### src/rtl/serial_add_sub_if.sv
`default_nettype none
// +----------------------------------------------------------------------------+
// | serial_add_sub_if                                                          |
// | Start/done operand and result bundle for the bit-serial adder/subtractor.  |
// | ovf exists only when SERIAL_ADD_SUB_OVF_EN is defined.                     |
// | Rev 1.0 - initial release                                                  |
// +----------------------------------------------------------------------------+
interface serial_add_sub_if #(
  parameter int WIDTH = 8
);
  logic             start;
  logic             sub;
  logic [WIDTH-1:0] a;
  logic [WIDTH-1:0] b;
  logic             cin;
  logic             busy;
  logic             done;
  logic [WIDTH-1:0] result;
  logic             cout;
`ifdef SERIAL_ADD_SUB_OVF_EN
  logic             ovf;

  modport master (output start, sub, a, b, cin,
                  input  busy, done, result, cout, ovf);
  modport slave  (input  start, sub, a, b, cin,
                  output busy, done, result, cout, ovf);
`else
  modport master (output start, sub, a, b, cin,
                  input  busy, done, result, cout);
  modport slave  (input  start, sub, a, b, cin,
                  output busy, done, result, cout);
`endif
endinterface
`default_nettype wire

### src/rtl/serial_add_sub.sv
`default_nettype none
// +----------------------------------------------------------------------------+
// | serial_add_sub                                                             |
// | Bit-serial two's-complement add/subtract, one full-adder slice, LSB first. |
// | Optional signed overflow output: define SERIAL_ADD_SUB_OVF_EN.            |
// | Rev 1.0 - initial release                                                  |
// +----------------------------------------------------------------------------+
module serial_add_sub #(
  parameter int WIDTH = 8
) (
  input  wire              clk,
  input  wire              rst_n,
  serial_add_sub_if.slave  bus
);
  localparam int CNT_W = $clog2(WIDTH);

  typedef enum logic [0:0] {
    IDLE = 1'b0,
    RUN  = 1'b1
  } state_t;

  state_t           r_state;
  state_t           w_state_next;
  logic             w_load;
  logic             w_last;

  logic [WIDTH-1:0] r_a;
  logic [WIDTH-1:0] r_b;
  logic             r_sub;
  logic             r_carry;
  logic [WIDTH-2:0] r_acc;
  logic [CNT_W-1:0] r_cnt;
  logic [WIDTH-1:0] r_result;
  logic             r_cout;
  logic             r_done;

  logic             w_bb;
  logic             w_sum;
  logic             w_cy;
  logic [WIDTH-1:0] w_acc_next;

  // Single full-adder slice; b is inverted for subtraction.
  assign w_bb       = r_b[0] ^ r_sub;
  assign w_sum      = r_a[0] ^ w_bb ^ r_carry;
  assign w_cy       = (r_a[0] & w_bb) | (r_carry & (r_a[0] ^ w_bb));
  assign w_acc_next = {w_sum, r_acc};

  always_ff @(posedge clk or negedge rst_n) begin
    if (!rst_n) r_state <= IDLE;
    else        r_state <= w_state_next;
  end

  always_comb begin
    w_state_next = r_state;
    w_load       = 1'b0;
    w_last       = 1'b0;
    case (r_state)
      IDLE: begin
        if (bus.start) begin
          w_load       = 1'b1;
          w_state_next = RUN;
        end
      end
      RUN: begin
        if (r_cnt == CNT_W'(WIDTH - 1)) begin
          w_last       = 1'b1;
          w_state_next = IDLE;
        end
      end
      default: w_state_next = IDLE;
    endcase
  end

`ifdef SERIAL_ADD_SUB_OVF_EN
  logic r_ovf;
`endif

  always_ff @(posedge clk or negedge rst_n) begin
    if (!rst_n) begin
      r_a      <= '0;
      r_b      <= '0;
      r_sub    <= 1'b0;
      r_carry  <= 1'b0;
      r_acc    <= '0;
      r_cnt    <= '0;
      r_result <= '0;
      r_cout   <= 1'b0;
      r_done   <= 1'b0;
`ifdef SERIAL_ADD_SUB_OVF_EN
      r_ovf    <= 1'b0;
`endif
    end else begin
      r_done <= w_last;
      if (w_load) begin
        r_a     <= bus.a;
        r_b     <= bus.b;
        r_sub   <= bus.sub;
        // Sub computes a + ~b + !cin, so the initial carry is cin ^ sub.
        r_carry <= bus.cin ^ bus.sub;
        r_cnt   <= '0;
      end else if (r_state == RUN) begin
        r_a     <= r_a >> 1;
        r_b     <= r_b >> 1;
        r_carry <= w_cy;
        r_acc   <= w_acc_next[WIDTH-1:1];
        r_cnt   <= r_cnt + 1'b1;
        if (w_last) begin
          r_result <= w_acc_next;
          r_cout   <= w_cy;
`ifdef SERIAL_ADD_SUB_OVF_EN
          // r_carry is the carry into the MSB on the final bit.
          r_ovf    <= r_carry ^ w_cy;
`endif
        end
      end
    end
  end

  assign bus.busy   = (r_state == RUN);
  assign bus.done   = r_done;
  assign bus.result = r_result;
  assign bus.cout   = r_cout;
`ifdef SERIAL_ADD_SUB_OVF_EN
  assign bus.ovf    = r_ovf;
`endif

endmodule
`default_nettype wire
### src/flat_wrapper.sv
// flat-port wrapper written by rule: the top's interface ports become plain ports
module serial_add_sub_flat 
#(
  parameter int WIDTH = 8
)
  (clk, rst_n, bus_start, bus_sub, bus_a, bus_b, bus_cin, bus_busy, bus_done, bus_result, bus_cout);
  serial_add_sub_if #(.WIDTH(WIDTH)) bus_i ();
  input  wire clk;
  input  wire rst_n;
  input wire logic [$bits(bus_i.start)-1:0] bus_start;
  input wire logic [$bits(bus_i.sub)-1:0] bus_sub;
  input wire logic [$bits(bus_i.a)-1:0] bus_a;
  input wire logic [$bits(bus_i.b)-1:0] bus_b;
  input wire logic [$bits(bus_i.cin)-1:0] bus_cin;
  output wire logic [$bits(bus_i.busy)-1:0] bus_busy;
  output wire logic [$bits(bus_i.done)-1:0] bus_done;
  output wire logic [$bits(bus_i.result)-1:0] bus_result;
  output wire logic [$bits(bus_i.cout)-1:0] bus_cout;
  assign bus_i.start = bus_start;
  assign bus_i.sub = bus_sub;
  assign bus_i.a = bus_a;
  assign bus_i.b = bus_b;
  assign bus_i.cin = bus_cin;
  assign bus_busy = bus_i.busy;
  assign bus_done = bus_i.done;
  assign bus_result = bus_i.result;
  assign bus_cout = bus_i.cout;
  serial_add_sub #(.WIDTH(WIDTH)) u_core (.clk(clk), .rst_n(rst_n), .bus(bus_i));
endmodule
### config.mk
export PLATFORM = asap7
export DESIGN_NAME = serial_add_sub_flat
export DESIGN_NICKNAME = d
export VERILOG_FILES = /design/src/rtl/serial_add_sub_if.sv /design/src/rtl/serial_add_sub.sv /design/src/flat_wrapper.sv
export SDC_FILE = /design/constraint.sdc
export NUM_CORES = 1
export LEC_CHECK = 0
export BUFFER_PORTS_ARGS = -buffer_cell BUFx2_ASAP7_75t_R
export CAP_MARGIN = 10
export CELL_PAD_IN_SITES_DETAIL_PLACEMENT = 1
export CELL_PAD_IN_SITES_GLOBAL_PLACEMENT = 1
export CORE_MARGIN = 1
export CORE_UTILIZATION = 46
export CORNER = BC
export CTS_CLUSTER_DIAMETER = 20
export DETAILED_ROUTE_END_ITERATION = 10
export PLACE_DENSITY = 0.83
export SLEW_MARGIN = 20
export SYNTH_ARGS = -nofsm -noshare
export SYNTH_HDL_FRONTEND = slang
export SYNTH_SLANG_ARGS = --single-unit
export TNS_END_PERCENT = 30
### constraint.sdc
# times in ps, capacitances in fF
create_clock -name clk -period 176 [get_ports clk]
set_clock_uncertainty 5 [all_clocks]
set_input_delay 35.2 -clock clk [delete_from_list [all_inputs] [get_ports clk]]
set_output_delay 35.2 -clock clk [all_outputs]
set_load 5 [all_outputs]
==> flow_summary.ini, run 1 <==
[route]
routed_wl_um = 489
ant_nets = 0
vias = 1791
drt_first_pass_iters = 3
drcViolationCount = 0
drtIter0Drc = 16
vias_per_cell = 5.97
wl_per_cell_um = 1.63

[critical_path]
critPathMaxFanout = 2
max_stage_delay_ps = 49
worstPathArrival_ps = 194
critical_path_class = flop to flop
critPathCaptureType = flop
cp_data_required_time_ps = 197
path_cells = XOR2x2, FAx1, BUFx3, NAND2x1, OA21x2
cp_slowest_cell = DFFASRHQNx1
startpoint_type = flop

[outcome]
status = completed

[cells_and_area]
nets = 265
syn_to_final_growth_pct = 23.1
diodes = 0
final_cell_mix = 39 x DFFASRHQNx1, 39 x TIEHIx1, 38 x BUFx2
drive_above_1_share_pct = 38.5

[global_routing]
globalRouteOverflowTotal = 0
grt_usage_pct = 6.78
grt_max_degree = 40
grt_pass1_wl_um = 822
grt_pass1_vias = 1777

[sta]
period_needed_ps = 173
max_slew_margin_pct = 58.2
hold_viol_final = 0
rsz0062_at_grt = false
slew_violations = 0
worst_slew_pin_slew_ps = 134
fmax_mhz = 5780
setup_viol_count_final = 0
finalSetupTns_ps = 0
finalCritPeriodShare_pct = 98.2

[worst_hold_path]
hold_class = input pin to flop

[power]
seqPwrFrac_pct = 39.6
power_frac_clock_pct = 11.2
power_density_nw_per_um2 = 52400
switching_power_mw = 0.680
p_sw_share_pct = 38.5
p_leak_nw = 15.6
p_comb_share_pct = 49.2
ir_drop_uv = 9660
p_int_mw = 1.08
power_mw = 1.76

[clocking]
h-tree-depth = 2
cts_hold_buf = 0
clk_latency_ps = 39
cts_max_path_buffers = 2
clk_pin_slew_worst_paths_ps = 24
cts_tree = built
cts_root_buf = BUFx2
cts_buffers = 5
clock_sinks = 39

[floorplanning]
ios = 32
start_util_pct = 47.2
die_w_um = 9.71
die_area_sq_um = 94.3
die_y_um = 9.71
row_count = 28
core_area_sq_um = 58.0

[placed_design]
dp_hpwl_um = 362
gp_congestion = 0.513
port_buffers = 31

[synth]
yosysSeqAreaShare_pct = 54.1
netlist_area_sq_um = 27.4
synth.avg_cell_area_sq_um = 0.164
yosysUniqueCellTypes = 25
syn_inst = 167
ys_seq_elements = 39
yosys_warnings = 1

[run]
max_cap_viol_count = 0
==> synthesized netlist by cell type <==
cell,count,area [sq um]
AND2x2,15,1.31
OA21x2,5,0.510
INVx1,16,0.700
AO21x1,3,0.262
OR3x1,1,0.0875
NAND2x1,18,1.57
FAx1,1,0.204
AOI21x1,25,2.92
OA211x2,14,1.63
XNOR2x2,2,0.321
AND3x1,2,0.175
NOR2x1,3,0.262
TIEHIx1,1,0.0437
BUFx4f,2,0.233
BUFx2,4,0.292
OR4x1,1,0.102
INVx6,1,0.117
OAI21x1,2,0.233
DFFASRHQNx1,39,14.8
BUFx6f,1,0.146
BUFx3,3,0.262
XOR2x2,1,0.160
AO31x2,2,0.467
OR2x2,4,0.350
AOI221x1,1,0.204
==> sequential cells by signal (all words and copies together), names as in the netlist <==
name               count
u_core.bus.result      8
u_core.r_a             8
u_core.r_b             8
u_core.r_acc           7
u_core.r_cnt           3
u_core.bus.busy        1
u_core.bus.cout        1
u_core.bus.done        1
u_core.r_carry         1
u_core.r_sub           1
==> path summary, 6_finish.rpt <==
kind	slack [ps]	start	endpoint	cells past startpoint
min in group asynchronous	8	rst_n	u_core.r_a[4]	1
max	3	u_core.r_sub	u_core.r_acc[6]	5
min reg2reg	34	u_core.r_b[7]	u_core.r_b[6]	1
min	7	bus_sub	u_core.r_sub	2
max reg2reg	3	u_core.r_sub	u_core.r_acc[6]	5
max in group asynchronous	126	rst_n	u_core.bus.result[3]	1
==> critical path, delay by kind of cell (launching register included) <==
| kind | cells | cell delay (ps) |
|---|---|---|
| flops | 1 | 49 |
| fa+ha+maj | 1 | 40 |
| xor+xnor | 1 | 24 |
| buf+inv | 1 | 19 |
| compound gates | 1 | 16 |
| simple gates | 1 | 7 |
==> area by class of cell <==
| class | instances | area (sq um) |
|---|---|---|
| tie cells | 39 | 1.71 |
| repair buffers | 41 | 3.19 |
| clock buffers | 8 | 0.744 |
| fillers | 417 | 24.3 |
| multi-input cells | 100 | 10.8 |
| flip-flops and latches | 39 | 14.8 |
| well taps | 56 | 1.63 |
| inverters | 17 | 0.831 |
==> repair_timing <==
item	in CTS	in global routing
endpoints found under the setup margin	1	2
setup buffers	1	1
gates resized for setup	0	1
endpoints found under the hold margin	0	0
==> power by group through the flow <==
| stage | clock network [mW] | logic, mW | registers (mW) |
|---|---|---|---|
| global route | 0.208 | 0.904 | 0.709 |
| detailed placement | 0 | 0.855 | 0.711 |
| global placement | 0 | 0.841 | 0.706 |
| finish | 0.197 | 0.868 | 0.698 |
| floorplan | 0 | 0.697 | 0.696 |
| CTS | 0.201 | 0.865 | 0.698 |
==> logic make-up after synthesis <==
family                   synth area share (%)
adder cells (fa/ha/maj)                 0.746
AO/OA/AOI/OAI                            22.8
XOR/XNOR                                 1.76
buffers and inverters                    6.40
flip-flops                               54.1
other                                   0.160
AND/OR/NAND/NOR                          14.1
==> per-layer routing <==
metal	GRT usage [%]	wire, um
M7	0	0
M6	0	0
M5	3.30	27
M4	2.02	36
M3	13.8	247
M2	14.1	178
==> through the flow <==
stage | std cells | util [%] | worst slack (ps) | hold WS [ps] | instance area (sq um)
6_report | 300 | 58.1 | 3.11 | 6.92 | 33.7
5_1_grt | 300 | 58.1 | 0.690 | 5.03 | 33.7
4_1_cts | 299 | 57.9 | 1.69 | 5.97 | 33.6
3_5_place_dp | 290 | 56.5 | 4.81 | 33.4 | 32.7
3_3_place_gp | 290 | 56.5 | 9.64 | 32.6 | 32.7
2_1_floorplan | 205 | - | 7.59 | 13.3 | 29.0
Note: power is estimated with default switching activity, not from simulation.
==> run 2: changes to the inputs <==
--- a/config.mk
+++ b/config.mk
@@ -5,7 +5,7 @@
 export SDC_FILE = /design/constraint.sdc
 export NUM_CORES = 1
 export LEC_CHECK = 0
-export BUFFER_PORTS_ARGS = -buffer_cell BUFx2_ASAP7_75t_R
+export BUFFER_PORTS_ARGS = -buffer_cell BUFx4_ASAP7_75t_R
 export CAP_MARGIN = 10
 export CELL_PAD_IN_SITES_DETAIL_PLACEMENT = 1
 export CELL_PAD_IN_SITES_GLOBAL_PLACEMENT = 1
==> flow_summary.ini, run 2 (synthesized netlist as in run 1, its figures left out) <==
[cells_and_area]
drive_above_1_share_pct = 39.2
final_util_pct = 60.1
syn_to_final_growth_pct = 27.3
nets = 267
diodes = 0
fin_area_sq_um = 34.8
final_cell_mix = 39 x DFFASRHQNx1, 39 x TIEHIx1, 31 x BUFx4

[sta]
period_needed_ps = 171
max_slew_margin_pct = 73.8
setup_viol_count_final = 0
fmax_mhz = 5850
layout_setup_ws_ps = 5.13
hold_viol_final = 0
worst_slew_pin_slew_ps = 83.7
finalSetupTns_ps = 0
finalCritPeriodShare_pct = 97.1
rsz0062_at_grt = true
slew_violations = 0

[run]
max_cap_viol_count = 0

[critical_path]
worstPathArrival_ps = 193
timing.rr.start = u_core.r_b[0]
cp_data_required_time_ps = 198
critical_path_class = flop to flop
critPathMaxFanout = 2
rrSetupSlack_ps = 5
critPathCaptureType = flop
startpoint_type = flop
r2r_cells = 4
r2r-end = u_core.r_acc[6]

[route]
drcViolationCount = 0
routed_wl_um = 487
ant_nets = 0
vias = 1782
vias_per_cell = 5.92
drt_first_pass_iters = 2
drtIter0Drc = 5
wl_per_cell_um = 1.62

[clocking]
h-tree-depth = 2
cts_tree = built
cts_root_buf = BUFx2
cts_buffers = 5
clock_sinks = 39
clk_latency_ps = 39
cts_max_path_buffers = 2
clk_pin_slew_worst_paths_ps = 26

[global_routing]
grt_max_degree = 40
grt_usage_pct = 6.53
grt_pass1_vias = 1729
globalRouteOverflowTotal = 0
grt_pass1_wl_um = 803

[worst_hold_path]
hold_class = input pin to asynchronous set/reset pin

[outcome]
status = completed

[floorplanning]
die_y_um = 9.71
die_w_um = 9.71
ios = 32
row_count = 28
start_util_pct = 47.2
core_area_sq_um = 58.0
die_area_sq_um = 94.3

[power]
p_leak_nw = 17.1
power_density_nw_per_um2 = 52100
ir_drop_uv = 8820
power_mw = 1.82

[placed_design]
dpl_cell_area_sq_um = 33.7
dp_slack_ps = 5.83
dp_hpwl_um = 362
port_buffers = 31
gp_congestion = 0.500
## run 2: worst max-delay path by stage
stage,from,slack [ps],endpoint,cells after the start
4_1_cts,u_core.r_sub,2,u_core.r_acc[6],4
5_1_grt,u_core.r_b[0],-2,u_core.r_acc[6],4
2_1_floorplan,u_core.r_sub,8,u_core.r_acc[6],4
3_5_place_dp,u_core.r_sub,6,u_core.r_acc[6],4
6_report,u_core.r_b[0],5,u_core.r_acc[6],4
3_3_place_gp,u_core.r_sub,7,u_core.r_acc[6],4
## run 2: area by class of cell
type / instances / area [sq um]
clock buffer: 7 / 0.773
fill: 403 / 23.1
inverter: 17 / 0.831
multi-input combinational: 100 / 10.8
sequential: 39 / 14.8
tap: 56 / 1.63
tie: 39 / 1.71
timing repair buffer: 43 / 4.32
## run 2: stage by stage
stage	hold WS (ps)	cells
after CTS	0.345	298
after global placement	32.9	290
after detailed placement	33.1	290
after floorplan	13.3	205
after global routing	6.96	301
final	8.28	301
## run 2: power by group
part           total, mW  switching [mW]  internal [mW]
Combinational      0.908           0.443          0.465
Clock              0.209           0.107          0.102
Sequential         0.698           0.124          0.573
Total               1.82           0.675           1.14
## run 2: metal layers
metal	vias to the layer above	share of wire (%)	global-route usage [%]	routed length, um
M1	661	-	-	-
M2	1023	38	14.2	186
M3	72	52	13.0	251
M4	26	5.3	1.86	26
M5	0	4.5	2.90	22
M6	0	0	0	0
M7	-	0	0	0
## run 2: repair_timing
item                                    in CTS  in global routing
resized for setup                            1                  1
pin swaps                                    0                  1
hold buffers                                 0                  1
endpoints found under the hold margin        0                  5
endpoints found under the setup margin       1                  4
setup buffers                                1                  2
## run 2: critical path: stages (launching register included)
cell         delay [ps]
DFFASRHQNx1          48
XOR2x2               29
FAx1                 45
NAND2x1              14
OA21x2               17
==> run 3: changes to the inputs <==
--- a/config.mk
+++ b/config.mk
@@ -19,4 +19,3 @@
 export SYNTH_ARGS = -nofsm -noshare
 export SYNTH_HDL_FRONTEND = slang
 export SYNTH_SLANG_ARGS = --single-unit
-export TNS_END_PERCENT = 30
==> constraint.sdc (replaced) <==
# times in ps, capacitances in fF
create_clock -name clk -period 176 [get_ports clk]
set_clock_uncertainty 5 [all_clocks]
set_input_delay 35.2 -clock clk [delete_from_list [all_inputs] [get_ports clk]]
set_output_delay 35.2 -clock clk [all_outputs]
set_load 1 [all_outputs]
==> flow_summary.ini, run 3 (synthesized netlist as in run 1, its figures left out) <==
[cells_and_area]
fin_area_sq_um = 35.1
final_util_pct = 60.5
diodes = 0
drive_above_1_share_pct = 39.0
nets = 267
syn_to_final_growth_pct = 28.1
nFillCells = 412
final_cell_mix = 39 x DFFASRHQNx1, 39 x TIEHIx1, 31 x BUFx4
multi_input_area_sq_um = 10.8
ff_latch_area_sq_um = 14.8

[outcome]
status = completed

[clocking]
h-tree-depth = 2
cts_buffers = 5
clk_pin_slew_worst_paths_ps = 26
clock_sinks = 39
cts_max_path_buffers = 2
clk_latency_ps = 39
cts_tree = built
cts_root_buf = BUFx2

[floorplanning]
die_y_um = 9.71
ios = 32
start_util_pct = 47.2
die_w_um = 9.71
die_area_sq_um = 94.3
row_count = 28
core_area_sq_um = 58.0

[sta]
period_needed_ps = 172
setup_viol_count_final = 0
max_slew_margin_pct = 76.6
hold_viol_final = 0
rsz0062_at_grt = true
fmax_mhz = 5830
slew_violations = 0
hold_slack_ps = 8.95
finalCritPeriodShare_pct = 97.5
worst_slew_pin_slew_ps = 74.8

[critical_path]
cp.depth = 3
path_delay_family = simple AND/OR/NAND/NOR gates
cp_data_required_time_ps = 199
critical_path_class = flop to flop
critPathCaptureType = flop
max_stage_delay_ps = 57
r2r_cells = 3
rrSetupSlack_ps = 4
startpoint_type = flop
crit_path_end = u_core.bus.result[6]
cp-startpoint = u_core.bus.busy
critPathMaxFanout = 11
worstPathArrival_ps = 194
timing.rr.start = u_core.bus.busy
cp_num_buf_inv = 1
r2r-end = u_core.bus.result[6]
cp_slowest_cell = OR4x1
path_cells = OR4x1, INVx6, OA21x2

[global_routing]
grt_usage_pct = 6.78
grt_max_degree = 40
grt_pass1_vias = 1850
grt_pass1_wl_um = 832
globalRouteOverflowTotal = 0

[power]
ir_drop_uv = 9850
power_density_nw_per_um2 = 51500
p_leak_nw = 17.2

[placed_design]
dp_hpwl_um = 369
dpl_cell_area_sq_um = 33.7
gp_congestion = 0.504
port_buffers = 31

[route]
wl_per_cell_um = 1.65
drcViolationCount = 0
drt_first_pass_iters = 3
routed_wl_um = 497
vias = 1771
drtIter0Drc = 37
ant_nets = 0
vias_per_cell = 5.86

[worst_hold_path]
hold_class = input pin to flop

[run]
max_cap_viol_count = 0
==> run 3: cell count changes in the layout (fill, tap and decap cells not counted), sizes merged <==
cell  previous run  this run
BUF             50        51
==> run 3: power by group <==
part / leakage (nW) / switching, mW / internal, mW
Clock: 0.902 / 0.112 / 0.154
Sequential: 4.60 / 0.125 / 0.573
Combinational: 11.7 / 0.382 / 0.458
Total: 17.2 / 0.619 / 1.18
==> run 3: worst min-delay path by stage <==
stage | from | end | slack [ps] | cells past startpoint
floorplan | rst_n | u_core.bus.busy | 13 | 0
CTS | rst_n | u_core.r_a[6] | 1 | 1
global placement | u_core.r_b[2] | u_core.r_b[1] | 33 | 1
finish | bus_sub | u_core.r_sub | 9 | 2
global route | bus_sub | u_core.r_sub | 7 | 2
detailed placement | u_core.r_a[4] | u_core.r_a[3] | 33 | 1
==> run 3: stage by stage <==
step	setup WS (ps)	power [mW]	setup TNS [ps]	cells
2_1_floorplan	7.59	1.33	0	205
3_3_place_gp	8.96	1.52	0	291
3_5_place_dp	7.92	1.54	0	291
4_1_cts	0.641	1.80	0	300
5_1_grt	-0.418	1.87	-0.418	302
6_report	4.34	1.80	0	302
==> run 3: final cells by class <==
cell class,instances,share of cell area (%)
flip-flops and latches,39,42.2
multi-input cells,100,30.7
repair buffers,43,12.1
tie cells,39,4.87
well taps,56,4.66
clock buffers,8,3.04
inverters,17,2.37
==> run 3: routing by layer <==
| layer | global-route usage [%] | vias to the layer above | routed length [um] |
|---|---|---|---|
| M7 | 0 | - | 0 |
| M2 | 14.3 | 1008 | 187 |
| M4 | 2.11 | 25 | 31 |
| M3 | 13.8 | 76 | 255 |
| M5 | 2.90 | 0 | 23 |
| M1 | - | 662 | - |
| M6 | 0 | 0 | 0 |
==> run 3: timing repair <==
action,CTS,global route
pin swaps,0,1
hold buffers,0,1
endpoints found under the setup margin,1,3
hold endpoints to repair,0,1
gates resized for setup,0,1
gates cloned,0,0
setup buffers,1,1
